## config.mk

```make
export PLATFORM = asap7
export DESIGN_NAME = ravens_spike_to_dvs_event_flat
export DESIGN_NICKNAME = d
export VERILOG_FILES = /design/src/rtl/dvs_ravens_pkg.sv /design/src/rtl/ravens_spike_to_dvs_event_if.sv /design/src/rtl/ravens_idx_divider.sv /design/src/rtl/ravens_spike_to_dvs_event.sv /design/src/flat_wrapper.sv
export SDC_FILE = /design/constraint.sdc
export NUM_CORES = 1
export LEC_CHECK = 0
export BUFFER_PORTS_ARGS = -buffer_cell BUFx2_ASAP7_75t_R
export CORE_ASPECT_RATIO = 0.5
export CORE_MARGIN = 2.5
export CORE_UTILIZATION = 49
export CORNER = WC
export CTS_CLUSTER_SIZE = 20
export DETAILED_ROUTE_END_ITERATION = 8
export GPL_TIMING_DRIVEN = 1
export PLACE_DENSITY_LB_ADDON = 0.1
export SYNTH_ARGS = -nofsm -noshare
export SYNTH_HDL_FRONTEND = slang
export SYNTH_SLANG_ARGS = --single-unit
```

## constraint.sdc

```tcl
# times in ps, capacitances in fF
create_clock -name clk -period 368 [get_ports clk]
set_clock_uncertainty 10 [all_clocks]
set_input_delay 36.8 -clock clk [delete_from_list [all_inputs] [get_ports clk]]
set_output_delay 36.8 -clock clk [all_outputs]
set_load 0.5 [all_outputs]
```

## src/rtl/dvs_ravens_pkg.sv

```systemverilog
// Shared types and constants for the RAVENS-output to DVS-event return path.
// Event layout is {x, y, polarity, timestamp} with x in the MSBs.
package dvs_ravens_pkg;

    localparam int unsigned EVENT_BITS      = 32;
    localparam int unsigned DVS_X_ADDR_BITS = 4;
    localparam int unsigned DVS_Y_ADDR_BITS = 3;
    localparam int unsigned DVS_WIDTH_PXLS  = 16;
    localparam int unsigned RAVENS_PKT_BITS = 32;
    localparam int unsigned DVS_TS_BITS     = EVENT_BITS - DVS_X_ADDR_BITS - DVS_Y_ADDR_BITS - 1;

    // One spare bit over the 8-bit index so 255 never wraps during subtraction.
    localparam int unsigned DIV_BITS = 9;

    localparam logic [2:0] RAVENS_HDR_SPIKE = 3'b000;

    typedef struct packed {
        logic [2:0]  header;
        logic [15:0] tstamp;
        logic [3:0]  core;
        logic [3:0]  neuron;
        logic [4:0]  synapse;
    } ravens_pkt_t;

    typedef enum logic [1:0] {
        StIdle,
        StDiv,
        StOut
    } dvs_state_e;

    // Timestamp is zero-extended or truncated to DVS_TS_BITS by the size cast.
    function automatic logic [EVENT_BITS-1:0] make_event(
        input logic [DVS_X_ADDR_BITS-1:0] x,
        input logic [DVS_Y_ADDR_BITS-1:0] y,
        input logic [15:0]                ts
    );
        return {x, y, 1'b1, DVS_TS_BITS'(ts)};
    endfunction

endpackage

```

## src/rtl/ravens_spike_to_dvs_event_if.sv

```systemverilog
// Packet-in / event-out handshake bundle for ravens_spike_to_dvs_event.
// The slave modport is the decoder's view; master is the driver/sink side.
interface ravens_spike_to_dvs_event_if;
    import dvs_ravens_pkg::*;

    logic                       pkt_valid;
    logic                       pkt_ready;
    logic [RAVENS_PKT_BITS-1:0] ravens_pkt;
    logic                       evt_valid;
    logic                       evt_ready;
    logic [EVENT_BITS-1:0]      dvs_event;

    modport master (
        output pkt_valid,
        output ravens_pkt,
        output evt_ready,
        input  pkt_ready,
        input  evt_valid,
        input  dvs_event
    );

    modport slave (
        input  pkt_valid,
        input  ravens_pkt,
        input  evt_ready,
        output pkt_ready,
        output evt_valid,
        output dvs_event
    );

endinterface

```

## src/rtl/ravens_idx_divider.sv

```systemverilog
// Repeated-subtraction divider: flat neuron index / DVS_WIDTH_PXLS.
// One subtraction per cycle; flags overflow when the quotient would exceed the Y range.
module ravens_idx_divider
    import dvs_ravens_pkg::*;
(
    input  logic                clk_i,
    input  logic                rst_ni,
    input  logic                start_i,
    input  logic [7:0]          dividend_i,
    output logic [DIV_BITS-1:0] quotient_o,
    output logic [DIV_BITS-1:0] remainder_o,
    output logic                done_o,
    output logic                overflow_o
);

    localparam logic [DIV_BITS-1:0] Divisor = DIV_BITS'(DVS_WIDTH_PXLS);
    localparam logic [DIV_BITS-1:0] QuotMax = DIV_BITS'((1 << DVS_Y_ADDR_BITS) - 1);

    logic                busy_q, busy_d;
    logic [DIV_BITS-1:0] rem_q, rem_d;
    logic [DIV_BITS-1:0] quot_q, quot_d;
    logic                rem_ge;

    always_comb begin
        rem_ge     = (rem_q >= Divisor);
        done_o     = busy_q && !rem_ge;
        overflow_o = busy_q && rem_ge && (quot_q == QuotMax);

        busy_d = busy_q;
        rem_d  = rem_q;
        quot_d = quot_q;

        if (start_i) begin
            busy_d = 1'b1;
            rem_d  = {1'b0, dividend_i};
            quot_d = '0;
        end else if (busy_q) begin
            if (done_o || overflow_o) begin
                busy_d = 1'b0;
            end else begin
                rem_d  = rem_q - Divisor;
                quot_d = quot_q + DIV_BITS'(1);
            end
        end
    end

    always_ff @(posedge clk_i or negedge rst_ni) begin
        if (!rst_ni) begin
            busy_q <= 1'b0;
            rem_q  <= '0;
            quot_q <= '0;
        end else begin
            busy_q <= busy_d;
            rem_q  <= rem_d;
            quot_q <= quot_d;
        end
    end

    assign quotient_o  = quot_q;
    assign remainder_o = rem_q;

endmodule

```

## src/rtl/ravens_spike_to_dvs_event.sv

```systemverilog
// Rebuilds RAVENS output spike packets as DVS events; undecodable packets are dropped.
// Define DVS_RAVENS_DROP_CNT_EN to build the saturating drop counter (else drop_count = 0).
module ravens_spike_to_dvs_event
    import dvs_ravens_pkg::*;
(
    input  logic                             clk,
    input  logic                             rst_n,
    ravens_spike_to_dvs_event_if.slave       bus,
    output logic [15:0]                      drop_count
);

    dvs_state_e            state_q, state_d;
    logic                  pkt_ready_q, pkt_ready_d;
    logic [EVENT_BITS-1:0] evt_q, evt_d;
    logic [15:0]           ts_q, ts_d;

    ravens_pkt_t           pkt;
    logic                  accept;
    logic                  is_spike;
    logic                  div_start;
    logic                  drop;
    logic [DIV_BITS-1:0]   div_quot;
    logic [DIV_BITS-1:0]   div_rem;
    logic                  div_done;
    logic                  div_ovf;

    assign pkt       = bus.ravens_pkt;
    assign accept    = (state_q == StIdle) && bus.pkt_valid && pkt_ready_q;
    assign is_spike  = (pkt.header == RAVENS_HDR_SPIKE);
    assign div_start = accept && is_spike;
    assign drop      = (accept && !is_spike) || ((state_q == StDiv) && div_ovf);

    ravens_idx_divider u_divider (
        .clk_i       (clk),
        .rst_ni      (rst_n),
        .start_i     (div_start),
        .dividend_i  ({pkt.core, pkt.neuron}),
        .quotient_o  (div_quot),
        .remainder_o (div_rem),
        .done_o      (div_done),
        .overflow_o  (div_ovf)
    );

    always_comb begin
        state_d = state_q;
        evt_d   = evt_q;
        ts_d    = ts_q;

        unique case (state_q)
            StIdle: begin
                if (div_start) begin
                    state_d = StDiv;
                    ts_d    = pkt.tstamp;
                end
            end
            StDiv: begin
                if (div_ovf) begin
                    state_d = StIdle;
                end else if (div_done) begin
                    state_d = StOut;
                    evt_d   = make_event(div_rem[DVS_X_ADDR_BITS-1:0],
                                         div_quot[DVS_Y_ADDR_BITS-1:0], ts_q);
                end
            end
            StOut: begin
                if (bus.evt_ready) begin
                    state_d = StIdle;
                    evt_d   = '0;
                end
            end
            default: state_d = StIdle;
        endcase

        pkt_ready_d = (state_d == StIdle);
    end

    always_ff @(posedge clk or negedge rst_n) begin
        if (!rst_n) begin
            state_q     <= StIdle;
            pkt_ready_q <= 1'b0;
            evt_q       <= '0;
            ts_q        <= '0;
        end else begin
            state_q     <= state_d;
            pkt_ready_q <= pkt_ready_d;
            evt_q       <= evt_d;
            ts_q        <= ts_d;
        end
    end

    assign bus.pkt_ready = pkt_ready_q;
    assign bus.evt_valid = (state_q == StOut);
    assign bus.dvs_event = evt_q;

`ifdef DVS_RAVENS_DROP_CNT_EN
    logic [15:0] drop_cnt_q;

    always_ff @(posedge clk or negedge rst_n) begin
        if (!rst_n) begin
            drop_cnt_q <= '0;
        end else if (drop && (drop_cnt_q != 16'hFFFF)) begin
            drop_cnt_q <= drop_cnt_q + 16'd1;
        end
    end

    assign drop_count = drop_cnt_q;
`else
    logic drop_unused;
    assign drop_unused = drop;
    assign drop_count  = '0;
`endif

    // Synapse field and the divider's spare high bits carry no event information.
    logic fields_unused;
    assign fields_unused = ^{pkt.synapse, div_rem[DIV_BITS-1:DVS_X_ADDR_BITS],
                             div_quot[DIV_BITS-1:DVS_Y_ADDR_BITS]};

endmodule

```

## src/flat_wrapper.sv

```systemverilog
// flat-port wrapper written by rule: the top's interface ports become plain ports
module ravens_spike_to_dvs_event_flat import dvs_ravens_pkg::*;
  (clk, rst_n, drop_count, bus_pkt_valid, bus_ravens_pkt, bus_evt_ready, bus_pkt_ready, bus_evt_valid, bus_dvs_event);
  ravens_spike_to_dvs_event_if bus_i ();
  input  logic clk;
  input  logic rst_n;
  output logic [15:0] drop_count;
  input wire logic [$bits(bus_i.pkt_valid)-1:0] bus_pkt_valid;
  input wire logic [$bits(bus_i.ravens_pkt)-1:0] bus_ravens_pkt;
  input wire logic [$bits(bus_i.evt_ready)-1:0] bus_evt_ready;
  output wire logic [$bits(bus_i.pkt_ready)-1:0] bus_pkt_ready;
  output wire logic [$bits(bus_i.evt_valid)-1:0] bus_evt_valid;
  output wire logic [$bits(bus_i.dvs_event)-1:0] bus_dvs_event;
  assign bus_i.pkt_valid = bus_pkt_valid;
  assign bus_i.ravens_pkt = bus_ravens_pkt;
  assign bus_i.evt_ready = bus_evt_ready;
  assign bus_pkt_ready = bus_i.pkt_ready;
  assign bus_evt_valid = bus_i.evt_valid;
  assign bus_dvs_event = bus_i.dvs_event;
  ravens_spike_to_dvs_event u_core (.clk(clk), .rst_n(rst_n), .bus(bus_i), .drop_count(drop_count));
endmodule
```

Word-level counts from Yosys, hierarchy flattened
Index checks and enable logic that the tools add are counted.
- register bits after elaboration: 70
- input bits: 36
- logic and storage cells: 51
- output and inout bits: 50
- eq/ne operators: 7
- order comparisons: 1
- muxes and demuxes: 18
- add/sub/neg operators: 2
- reduce and logical (&&, ||, !) cells: 16
- operators by type and width (operator ; number):
    $mux 32 ; 3
    $pmux 32 s2 ; 1
    $mux 9 ; 6
    $add 9x1->9 const B ; 1
    $eq 9x3->1 const B ; 1
    $ge 9x5->1 const B ; 1
    $sub 9x5->9 const B ; 1
    $mux 2 ; 4
    $logic_and 1x1->1 ; 6
    $pmux 2 s3 ; 1
    $logic_not 2->1 ; 2
    $ne 2x1->1 const B ; 2
    $ne 2x2->1 const B ; 2
    $reduce_and 2->1 ; 2
    $reduce_and 4->1 ; 1
    $reduce_bool 2->1 ; 2
    $logic_not 3->1 ; 1
    $mux 1 ; 3
    $eq 2x1->1 const B ; 1
    $eq 2x2->1 const B ; 1
    $logic_not 1->1 ; 1
    $logic_or 1x1->1 ; 1

Longest topological paths before layout
Gate-level depths: netlist of run 1.
- depth after elaboration: 7
- mapped depth: 7

Modules after synthesis
A second synthesis of run 1 with hierarchy kept.
- cell total of the unflattened synthesis: 302
- area total of the unflattened synthesis: 45.767 um^2
- by module, submodules not included (module ; area each (um^2) ; times used ; cells an instance):
    ravens_spike_to_dvs_event ; 28.737 ; 1 ; 179
    ravens_idx_divider ; 17.029 ; 1 ; 123

Worst setup path after synthesis of run 1
OpenSTA, ideal clock, no wires.
- path type: flip-flop to flip-flop
- from: reg u_core.u_divider.quot_q[0], in the netlist u_core.u_divider.quotient_o[0]
- to: reg u_core.u_divider.quot_q[8], in the netlist u_core.u_divider.quotient_o[8]
- clock period less this slack: 402.3 ps
- path slack: -34.3 ps
- buffers on the path: 1
- setup time: 33.3 ps
- stages on the path, launching flop included: 6
- arrival: 359.0 ps
- cells stage by stage: DFFASRHQNx1 > BUFx6f > OR4x1 > OR5x1 > XOR2x2 > AND2x4
- cells in the longest elaborated chain, start to end: 5
- RTL lines (element ; RTL line ; source):
    from (decl) ; ravens_idx_divider.sv:21 ; logic [DIV_BITS-1:0] quot_q, quot_d;
    from (signal assigned) ; ravens_idx_divider.sv:55 ; quot_q <= quot_d;
    parallel branches: the longest is 5 deep, another holds $add 9x1->9 ; - ;
Several ways; the timed one is not identified. The select of a mux whose other input is x is not followed.
A chain may end at the register's enable or synchronous reset.

Final worst setup path of run 1
Same ends and word-level chain as after synthesis.

==> results of run 1 <==
critical path: cells and delay by family (launching register included):
family	cells	cell delay (ps)
AND/OR/NAND/NOR	3	186
flip-flops	1	98
XOR/XNOR	1	57
worst paths after layout:
kind	start	end	slack, ps	depth (start not counted)
worst min-delay path	bus_ravens_pkt[10]	u_core.u_divider.remainder_o[5]	6	4
worst max-delay path	u_core.u_divider.quotient_o[0]	u_core.u_divider.quotient_o[8]	-12	4
worst max register to register	u_core.u_divider.quotient_o[0]	u_core.u_divider.quotient_o[8]	-12	4
worst min register to register	u_core.ts_q[11]	u_core.bus.dvs_event[11]	72	1
min in group asynchronous	rst_n	u_core.u_divider.busy_q	11	4
max in group asynchronous	rst_n	u_core.bus.dvs_event[15]	255	4
flip-flops by register name, summed over array words and instances, names as in the netlist:
signal and flops:
u_core.state_q 2, u_core.ts_q 16, u_core.u_divider.remainder_o 9, u_core.u_divider.quotient_o 9, u_core.u_divider.busy_q 1, u_core.bus.pkt_ready 1, u_core.bus.dvs_event 24
final cells by class:
| type | count | share of cell area (%) |
|---|---|---|
| sequential | 62 | 39.47 |
| multi-input combinational | 139 | 27.28 |
| timing repair buffer | 144 | 19.05 |
| tie | 86 | 6.317 |
| inverter | 36 | 2.644 |
| tap | 48 | 2.351 |
| clock buffer | 12 | 2.302 |
| clock inverter | 4 | 0.5877 |
power breakdown:
part	total [W]	internal [W]	switching, W
Sequential	0.000316	0.000262	0.0000546
Combinational	0.000280	0.000159	0.000120
Clock	0.000115	0.0000569	0.0000583
routing by layer:
layer | wire (microns) | track usage [%] | up-vias
M7 | 0 | 0 | -
M6 | 0 | 0 | 0
M5 | 52 | 2.088 | 0
M4 | 116 | 3.048 | 52
M3 | 467 | 10.90 | 195
M2 | 370 | 12.09 | 1775
M1 | - | - | 1220
what timing repair did:
item                       in CTS  in global routing
gates resized for setup         6                  5
pin swaps                       5                  2
hold endpoints to repair       52                  0
hold buffers                   48                  0
cloned                          0                  0
setup buffers                   5                  0
setup endpoints to repair      30                 55
metrics by stage:
stage	TNS, ps	utilization, %	total power, W
6_report	-77.17	68.34	0.0007113
5_1_grt	-212.2	68.34	0.0007398
4_1_cts	-54.57	68.06	0.0007122
3_5_place_dp	-66.19	61.30	0.0005865
3_3_place_gp	-12.58	61.30	0.0005808
2_1_floorplan	-301.1	-	0.0005089
cells in the final DEF (no fill, tap or decap), types with 3 or more instances in the layout:
cell | synthesis | routed
NAND2x1 | 26 | 26
INVx1 | 36 | 36
BUFx2 | 27 | 129
OAI22x1 | 23 | 23
BUFx3 | 10 | 9
OR4x1 | 7 | 7
AND3x1 | 9 | 8
TIELOx1 | 1 | 24
OAI21x1 | 4 | 4
OR3x1 | 9 | 9
BUFx6f | 2 | 4
AND2x2 | 6 | 5
DFFASRHQNx1 | 62 | 62
AO21x1 | 5 | 4
TIEHIx1 | 1 | 62
OR2x2 | 3 | 3
AO31x2 | 5 | 5
OA21x2 | 22 | 22
BUFx4 | 0 | 9
cells by family (layout without fill, tap and decap cells):
kind of cell | Yosys count | count (layout)
buf+inv | 78 | 196
xor+xnor | 1 | 1
compound gates | 64 | 64
flops | 62 | 62
simple gates | 74 | 74
other cells | 2 | 86
==> results.py, run 1 <==
metrics = {
    "floorplan": {
        "floorplan.die.width_microns": 18.49,
        "fp_rows": 24,
        "design.die.area_sq_um": 217.1,
        "die_height_microns": 11.74,
        "core_sq_um": 87.13,
        "floorplan.io_pins": 86,
        "starting_utilization_of_the_core_area_pct": 51.15,
    },
    "route": {
        "drcViolationCount": 0,
        "via_count": 3242,
        "wire_per_inst_microns": 1.895,
        "drt_first_iter_violations": 57,
        "detail_route.vias_per_cell": 6.105,
        "pre_repair_dr_iteration_count": 3,
        "postRouteWirelength_microns": 1006,
        "route.antenna.remaining_nets": 0,
    },
    "clocking": {
        "cts_max_level": 3,
        "cts_root_buffer": "BUFx4",
        "maximum_number_of_buffers_from_clock_root_to_sink": 2,
        "tritoncts": "done",
        "clock_latency_late_sink_ps": 90,
        "total_clock_buffers_created_by_cts": 9,
        "clock_sink_count": 62,
        "clk_pin_slew_worst_paths_ps": 31,
    },
    "cells_and_area": {
        "stdcell_count": 531,
        "layout.nets": 514,
        "n_antenna_cell": 0,
        "seqCellArea_sq_um": 23.50,
        "fillcell_total": 449,
        "multi_input_comb_area_sq_um": 16.24,
        "post-route-cell-area_sq_um": 59.54,
        "fraction_of_layout_instances_using_a_drive_strength_above_1_pct": 43.06,
        "synthesis_to_layout_area_growth_pct": 33.60,
    },
    "yosys": {
        "synthXorXnorAreaFrac_pct": 0.3598,
        "synth-seq-area-share_pct": 52.73,
        "post_synth_instance_area_sq_um": 44.57,
        "synth-simple-area-share_pct": 16.36,
        "ys.flop_type": "DFFASRHQNx1",
        "synth_cell_types": 34,
        "async_reset_ff_share_pct": 100.0,
        "yosys-top-cells-area": "DFFASRHQNx1 (53%), OAI22x1 (7.5%), NAND2x1 (5.1%), OA21x2 (5.0%), BUFx2 (4.4%)",
        "synthCells": 281,
        "synth_top_cell_by_area": "DFFASRHQNx1",
        "yosysWarnings": 1,
        "synth-seq-cells": 62,
        "synth_top_cells_by_count": "DFFASRHQNx1 (62), INVx1 (36), BUFx2 (27)",
        "synth.top_cell.area_share_pct": 52.73,
        "synth-compound-area-share_pct": 19.01,
        "avgSynthCellArea_sq_um": 0.1586,
        "synth_most_common_cell": "DFFASRHQNx1",
        "synth_comb_area_leader": "compound AO/OA/AOI/OAI gates",
        "synthAdderAreaFrac_pct": 0,
    },
    "critical_path": {
        "crit_path_end_kind": "flip-flop",
        "crit_path_start_kind": "flip-flop",
        "critPathSlowestCell": "DFFASRHQNx1",
        "path_max_fanout": 5,
        "critical_path_required_ps": 419,
        "cp.arrival_ps": 431,
        "path_class": "reg -> reg",
        "worstPathCellList": "OR4x1, OR5x1, XOR2x2, AND2x4",
        "worst_path_largest_cell_delay_ps": 98,
    },
    "sta": {
        "max_freq_mhz": 2634,
        "timing.final.max_slew_violations": 0,
        "setup_viol_count_final": 15,
        "rsz0062_at_grt": "true",
        "timing.hold.ws_ps": 6.076,
        "endpoints_failing_hold": 0,
        "layout_worst_path_cycle_share_pct": 103.2,
        "min_period_ps": 379.7,
        "worst-slew-pin-transition_ps": 189.1,
        "layout_setup_ws_ps": -11.66,
        "slew-limit-headroom_pct": 40.92,
    },
    "global_routing": {
        "global_route.usage.total_pct": 5.741,
        "number_of_global_route_vias_before_repair": 3095,
        "grt_pass1_wl_microns": 1595,
        "grt-ovfl-total": 0,
        "grt_max_degree": 28,
    },
    "place": {
        "gp_routability_congestion": 0.5300,
        "port_buffers": 56,
        "post_dp_cell_area_sq_um": 53.41,
        "placed_cells": 462,
        "place_hpwl_microns": 752.3,
        "detailedPlace.worstSlack_ps": -16.45,
    },
    "job": {
        "timing.max_cap.violations": 0,
    },
    "status": {
        "status": "complete, but fails checks",
        "violations": "setup timing",
    },
    "power_and_ir_drop": {
        "power_per_cell_area_mw_per_mm2": 11950,
        "ir_worst_vdd_mv": 3.019,
        "total_leakage_power_nw": 579.3,
    },
    "worst_hold_path": {
        "min_path_type": "in -> reg",
    },
}
No activity file was read; power rests on OpenSTA's default activity.
==> run 2: changes to the inputs <==
--- a/config.mk
+++ b/config.mk
@@ -7,7 +7,7 @@
 export LEC_CHECK = 0
 export BUFFER_PORTS_ARGS = -buffer_cell BUFx2_ASAP7_75t_R
 export CORE_ASPECT_RATIO = 0.5
-export CORE_MARGIN = 2.5
+export CORE_MARGIN = 1
 export CORE_UTILIZATION = 49
 export CORNER = WC
 export CTS_CLUSTER_SIZE = 20
@@ -16,4 +16,6 @@
 export PLACE_DENSITY_LB_ADDON = 0.1
 export SYNTH_ARGS = -nofsm -noshare
 export SYNTH_HDL_FRONTEND = slang
+export SYNTH_HIERARCHICAL = 1
+export SYNTH_MINIMUM_KEEP_SIZE = 0
 export SYNTH_SLANG_ARGS = --single-unit
==> run 2 against run 1 <==
Effect of this change: the run still ends with setup timing unresolved; worst hold slack worse by 5.2 ps; flip-flop and latch count stayed put; first-iteration DRC count is 21% higher; clock-buffer cell count is 3 lower; critical path type unchanged.
==> results.py, run 2 <==
metrics = {
    "status": {
        "status": "complete, but fails checks",
        "violations": "setup timing",
    },
    "yosys": {
        "post_synth_instance_area_sq_um": 45.59,
        "avgSynthCellArea_sq_um": 0.1530,
        "synthCells": 298,
        "yosysWarnings": 34,
    },
    "route": {
        "pre_repair_dr_iteration_count": 4,
        "m3_wirelength_microns": 466,
        "drcViolationCount": 0,
        "drt_first_iter_violations": 69,
        "route.antenna.remaining_nets": 0,
        "m4_length_microns": 112,
        "wire_per_inst_microns": 1.740,
        "via_count": 3394,
        "postRouteWirelength_microns": 962,
        "detail_route.vias_per_cell": 6.137,
        "detail_route.wirelength.m2_microns": 346,
    },
    "power_and_ir_drop": {
        "total_leakage_power_nw": 704.0,
        "ir_worst_vdd_mv": 3.272,
        "power_per_cell_area_mw_per_mm2": 11080,
    },
    "sta": {
        "layout_worst_path_cycle_share_pct": 118.3,
        "layout_setup_ws_ps": -67.46,
        "timing.final.max_slew_violations": 0,
        "min_period_ps": 435.5,
        "max_freq_mhz": 2296,
        "timing.hold.ws_ps": 0.8346,
        "rsz0062_at_grt": "true",
        "slew-limit-headroom_pct": 39.66,
        "worst-slew-pin-transition_ps": 193.1,
        "endpoints_failing_hold": 0,
        "setup_viol_count_final": 59,
    },
    "place": {
        "place_hpwl_microns": 640.1,
        "placed_cells": 480,
        "port_buffers": 56,
        "gp_routability_congestion": 0.5588,
    },
    "cells_and_area": {
        "synthesis_to_layout_area_growth_pct": 37.29,
        "final_core_utilization_pct": 70.98,
        "n_antenna_cell": 0,
        "stdcell_count": 553,
        "final_cell_mix": "BUFx2 (124), DFFASRHQNx1 (62), TIEHIx1 (62)",
        "layout.nets": 536,
        "layout.cells.most_common": "BUFx2",
        "fraction_of_layout_instances_using_a_drive_strength_above_1_pct": 48.32,
        "fillcell_total": 443,
        "largest_reg_flops": 24,
    },
    "worst_hold_path": {
        "min_path_type": "in -> async",
    },
    "critical_path": {
        "crit_path_end_kind": "flip-flop",
        "path_class": "reg -> reg",
        "cp.arrival_ps": 481,
        "path_max_fanout": 9,
        "crit_path_start_kind": "flip-flop",
        "critical_path_required_ps": 414,
    },
    "job": {
        "timing.max_cap.violations": 0,
    },
    "clocking": {
        "clock_sink_count": 62,
        "maximum_number_of_buffers_from_clock_root_to_sink": 2,
        "total_clock_buffers_created_by_cts": 9,
        "cts_max_level": 3,
        "clk_pin_slew_worst_paths_ps": 34,
        "tritoncts": "done",
        "cts_root_buffer": "BUFx4",
        "clock_latency_late_sink_ps": 91,
    },
    "floorplan": {
        "fp_rows": 24,
        "design.die.area_sq_um": 138.0,
        "floorplan.die.width_microns": 15.64,
        "floorplan.io_pins": 86,
        "starting_utilization_of_the_core_area_pct": 51.70,
        "core_sq_um": 88.18,
        "die_height_microns": 8.821,
    },
    "global_routing": {
        "grt-ovfl-total": 0,
        "number_of_global_route_vias_before_repair": 3309,
        "global_route.usage.total_pct": 8.926,
        "grt_max_degree": 63,
        "grt_pass1_wl_microns": 1570,
    },
}
## run 2: layout make-up
cell class,count,area (sq um),area share [%]
clock buffers,9,0.9185,1.468
clock inverters,7,0.5978,0.9550
inverters,48,2.260,3.611
multi-input cells,140,16.77,26.79
flip-flops and latches,62,23.50,37.55
well taps,48,1.400,2.236
tie cells,86,3.762,6.010
repair buffers,152,13.30,21.24
repair inverters,1,0.08748,0.1398
## run 2: power breakdown
group / switching [W] / total [W] / internal (W)
registers: 0.0000563 / 0.000298 / 0.000242
logic: 0.000117 / 0.000290 / 0.000173
clock network: 0.0000632 / 0.000105 / 0.0000421
## run 2: through the flow
step	cell area [sq um]	setup slack, ps	power, W	setup TNS [ps]
2_1_floorplan	50.16	-129.5	0.0004853	-3339
3_3_place_gp	53.83	-54.53	0.0005383	-1684
3_5_place_dp	53.83	-61.25	0.0005434	-1894
4_1_cts	61.64	-64.76	0.0006785	-2046
5_1_grt	62.59	-76.74	0.0007176	-2503
6_report	62.59	-67.46	0.0006938	-2067
## run 2: what timing repair did
action / 4_1_cts / 5_1_grt
gates resized for setup: 50 / 17
pin swaps: 23 / 13
setup buffers: 9 / 6
hold buffers: 40 / 0
cloned: 5 / 1
hold endpoints to repair: 84 / 0
setup endpoints to repair: 55 / 61
## run 2: metal layers
layer / up-vias / GRT usage (%) / part of all wire, %
M2: 1844 / 18.94 / 36
M3: 234 / 17.87 / 48
M7: - / 0 / 0
M1: 1266 / - / -
M6: 0 / 0 / 0
M4: 50 / 4.076 / 12
M5: 0 / 2.754 / 3.8
## run 2: critical path, cell delays in order, from the launching register on
cell and delay, ps:
DFFASRHQNx1 102, AND5x2 73, NOR2x2 22, AND2x4 33, OR3x1 49, OR2x2 46, BUFx6f 39, OAI22x1 24
## run 2: path summary, 6_finish.rpt
| check | slack, ps | from | end | cells after the start |
|---|---|---|---|---|
| min | 0.8 | rst_n | u_core/u_divider/quotient_o[7] | 3 |
| min reg2reg | 73 | u_core/bus.dvs_event[24] | u_core/bus.dvs_event[24] | 1 |
| max reg2reg | -67 | u_core/u_divider/remainder_o[7] | u_core/bus.dvs_event[6] | 7 |
| max | -67 | u_core/u_divider/remainder_o[7] | u_core/bus.dvs_event[6] | 7 |
| max in group asynchronous | 285 | rst_n | u_core/ts_q[13] | 3 |
| min in group clk | 8 | bus_ravens_pkt[9] | u_core/u_divider/remainder_o[4] | 3 |
==> run 3: changes to the inputs <==
--- a/config.mk
+++ b/config.mk
@@ -8,7 +8,7 @@
 export BUFFER_PORTS_ARGS = -buffer_cell BUFx2_ASAP7_75t_R
 export CORE_ASPECT_RATIO = 0.5
 export CORE_MARGIN = 1
-export CORE_UTILIZATION = 49
+export CORE_UTILIZATION = 23
 export CORNER = WC
 export CTS_CLUSTER_SIZE = 20
 export DETAILED_ROUTE_END_ITERATION = 8
==> run 3 against run 2 <==
Effect of this change: the run still ends with setup timing unresolved; die area up 90%; cell count up 5.1%; flip-flop and latch count unchanged; final area up 1.6%; clock power up 14%; worst hold slack better by 9.4 ps; sequential share of layout area down 0.59 points.
==> results.py, run 3 (synthesized netlist as in run 2, its figures left out) <==
metrics = {
    "sta": {
        "rsz0062_at_grt": "true",
        "setup_viol_count_final": 57,
        "layout_setup_ws_ps": -50.08,
        "slew-limit-headroom_pct": 50.73,
        "endpoints_failing_hold": 0,
        "timing.final.max_slew_violations": 0,
        "min_period_ps": 418.1,
        "fin_setup_tns_ps": -1864,
        "max_freq_mhz": 2392,
        "worst-slew-pin-transition_ps": 157.7,
        "timing.hold.ws_ps": 10.23,
        "layout_worst_path_cycle_share_pct": 113.6,
    },
    "route": {
        "via_count": 3324,
        "wire_per_inst_microns": 1.821,
        "drt_first_iter_violations": 48,
        "postRouteWirelength_microns": 1058,
        "m3_wirelength_microns": 509,
        "detail_route.wirelength.m2_microns": 436,
        "drcViolationCount": 0,
        "m4_length_microns": 57,
        "detail_route.vias_per_cell": 5.721,
        "pre_repair_dr_iteration_count": 3,
        "route.antenna.remaining_nets": 0,
    },
    "critical_path": {
        "rr_endpoint": "u_core/bus.dvs_event[11]",
        "cp.arrival_ps": 465,
        "reg2reg_from": "u_core/u_divider/remainder_o[6]",
        "crit_path_start": "u_core/u_divider/remainder_o[6]",
        "r2r_setup_slack_ps": -50,
        "timing.critical_path.to": "u_core/bus.dvs_event[11]",
        "path_class": "reg -> reg",
        "worst_path_largest_cell_delay_ps": 99,
        "crit_path_end_kind": "flip-flop",
        "timing.reg2reg.worst_path_depth": 7,
        "critPathSlowestCell": "DFFASRHQNx1",
        "worstPathCellList": "AND5x2, NOR2x2, AND2x4, OR3x1, OR2x2, BUFx6f, OAI22x1",
        "crit_path_start_kind": "flip-flop",
        "path_max_fanout": 10,
        "critical_path_required_ps": 415,
    },
    "floorplan": {
        "floorplan.io_pins": 86,
        "design.die.area_sq_um": 262.0,
        "die_height_microns": 11.96,
        "starting_utilization_of_the_core_area_pct": 23.60,
        "fp_rows": 36,
        "core_sq_um": 193.2,
        "floorplan.die.width_microns": 21.91,
    },
    "cells_and_area": {
        "n_antenna_cell": 0,
        "largest_reg_flops": 24,
        "synthesis_to_layout_area_growth_pct": 39.46,
        "layout.cells.most_common": "BUFx2",
        "layout.nets": 541,
        "fraction_of_layout_instances_using_a_drive_strength_above_1_pct": 50.10,
        "final_cell_mix": "BUFx2 (127), DFFASRHQNx1 (62), TIEHIx1 (62)",
    },
    "clocking": {
        "tritoncts": "done",
        "clk_pin_slew_worst_paths_ps": 30,
        "clock_sink_count": 62,
        "cts_root_buffer": "BUFx4",
        "total_clock_buffers_created_by_cts": 9,
        "cts_max_level": 3,
        "clock_latency_late_sink_ps": 90,
        "maximum_number_of_buffers_from_clock_root_to_sink": 2,
    },
    "job": {
        "timing.max_cap.violations": 0,
    },
    "worst_hold_path": {
        "min_path_type": "in -> reg",
    },
    "place": {
        "gp_routability_congestion": 0.5408,
        "port_buffers": 56,
        "place_hpwl_microns": 741.3,
    },
    "global_routing": {
        "grt_pass1_wl_microns": 1605,
        "global_route.usage.total_pct": 4.944,
        "grt_max_degree": 23,
        "grt-ovfl-total": 0,
        "number_of_global_route_vias_before_repair": 3221,
    },
    "power_and_ir_drop": {
        "power_per_cell_area_mw_per_mm2": 11130,
        "total_leakage_power_nw": 703.8,
        "ir_worst_vdd_mv": 2.524,
    },
    "status": {
        "status": "complete, but fails checks",
        "violations": "setup timing",
    },
}
==> run 3: cell types whose count changed in the layout (fill, tap and decap cells not counted), sizes merged <==
cell,delta
INV,-5
BUF,+9
==> run 3: final cells by class <==
cell class | count | area (sq um)
clock inverter | 2 | 0.1604
tie | 86 | 3.762
fill | 1001 | 129.6
inverter | 48 | 2.260
clock buffer | 13 | 1.575
tap | 72 | 2.100
multi-input combinational | 140 | 16.84
timing repair inverter | 1 | 0.08748
timing repair buffer | 157 | 13.30
sequential | 62 | 23.50
==> run 3: how the worst min path moves through the flow <==
| stage | from | endpoint | slack (ps) | depth (start not counted) |
|---|---|---|---|---|
| finish | bus_ravens_pkt[9] | u_core/u_divider/remainder_o[4] | 10 | 3 |
| global route | bus_ravens_pkt[8] | u_core/u_divider/remainder_o[3] | 5 | 4 |
| global placement | rst_n | u_core/u_divider/quotient_o[5] | 50 | 1 |
| floorplan | rst_n | u_core/bus.dvs_event[0] | -1 | 0 |
| detailed placement | rst_n | u_core/u_divider/quotient_o[5] | 50 | 1 |
| CTS | bus_evt_ready | u_core/state_q[1] | 1 | 4 |
==> run 3: per-layer routing <==
| metal | global-route usage, % | vias up | share of wire (%) |
|---|---|---|---|
| M2 | 10.81 | 1846 | 41 |
| M3 | 9.888 | 139 | 48 |
| M5 | 1.681 | 0 | 5.3 |
| M7 | 0 | - | 0 |
| M6 | 0 | 0 | 0 |
| M1 | - | 1274 | - |
| M4 | 1.818 | 65 | 5.4 |
==> run 3: worst max-delay path, delay by kind of cell, from the launching register on <==
family,cells,cell delay (ps)
and+or+nand+nor,5,216
DFF,1,99
buffers and inverters,1,37
AOI/OAI and AO/OA,1,20
==> run 3: where the power goes <==
group	leakage, nW	switching (W)	internal [W]
clock network	30.1	0.0000569	0.0000632
logic	525	0.000113	0.000174
registers	149	0.0000579	0.000242
total	704	0.000228	0.000479
==> run 3: repair_timing <==
| item | 4_1_cts | 5_1_grt |
|---|---|---|
| endpoints found under the setup margin | 58 | 62 |
| pin swaps | 33 | 5 |
| hold buffers | 41 | 1 |
| setup buffers | 12 | 6 |
| endpoints found under the hold margin | 44 | 1 |
| cloned | 2 | 2 |
| gates resized for setup | 38 | 44 |
==> run 3: per-stage QoR <==
stage	area (sq um)	setup WS [ps]	utilization, %	instances	power [W]
6_report	63.58	-50.08	32.92	581	0.0007078
3_5_place_dp	54.47	-53.37	28.20	506	0.0005436
4_1_cts	61.43	-52.72	31.80	576	0.0006915
3_3_place_gp	54.47	-52.62	28.20	506	0.0005450
2_1_floorplan	50.16	-129.5	-	381	0.0004853
5_1_grt	63.58	-61.88	32.92	581	0.0007399
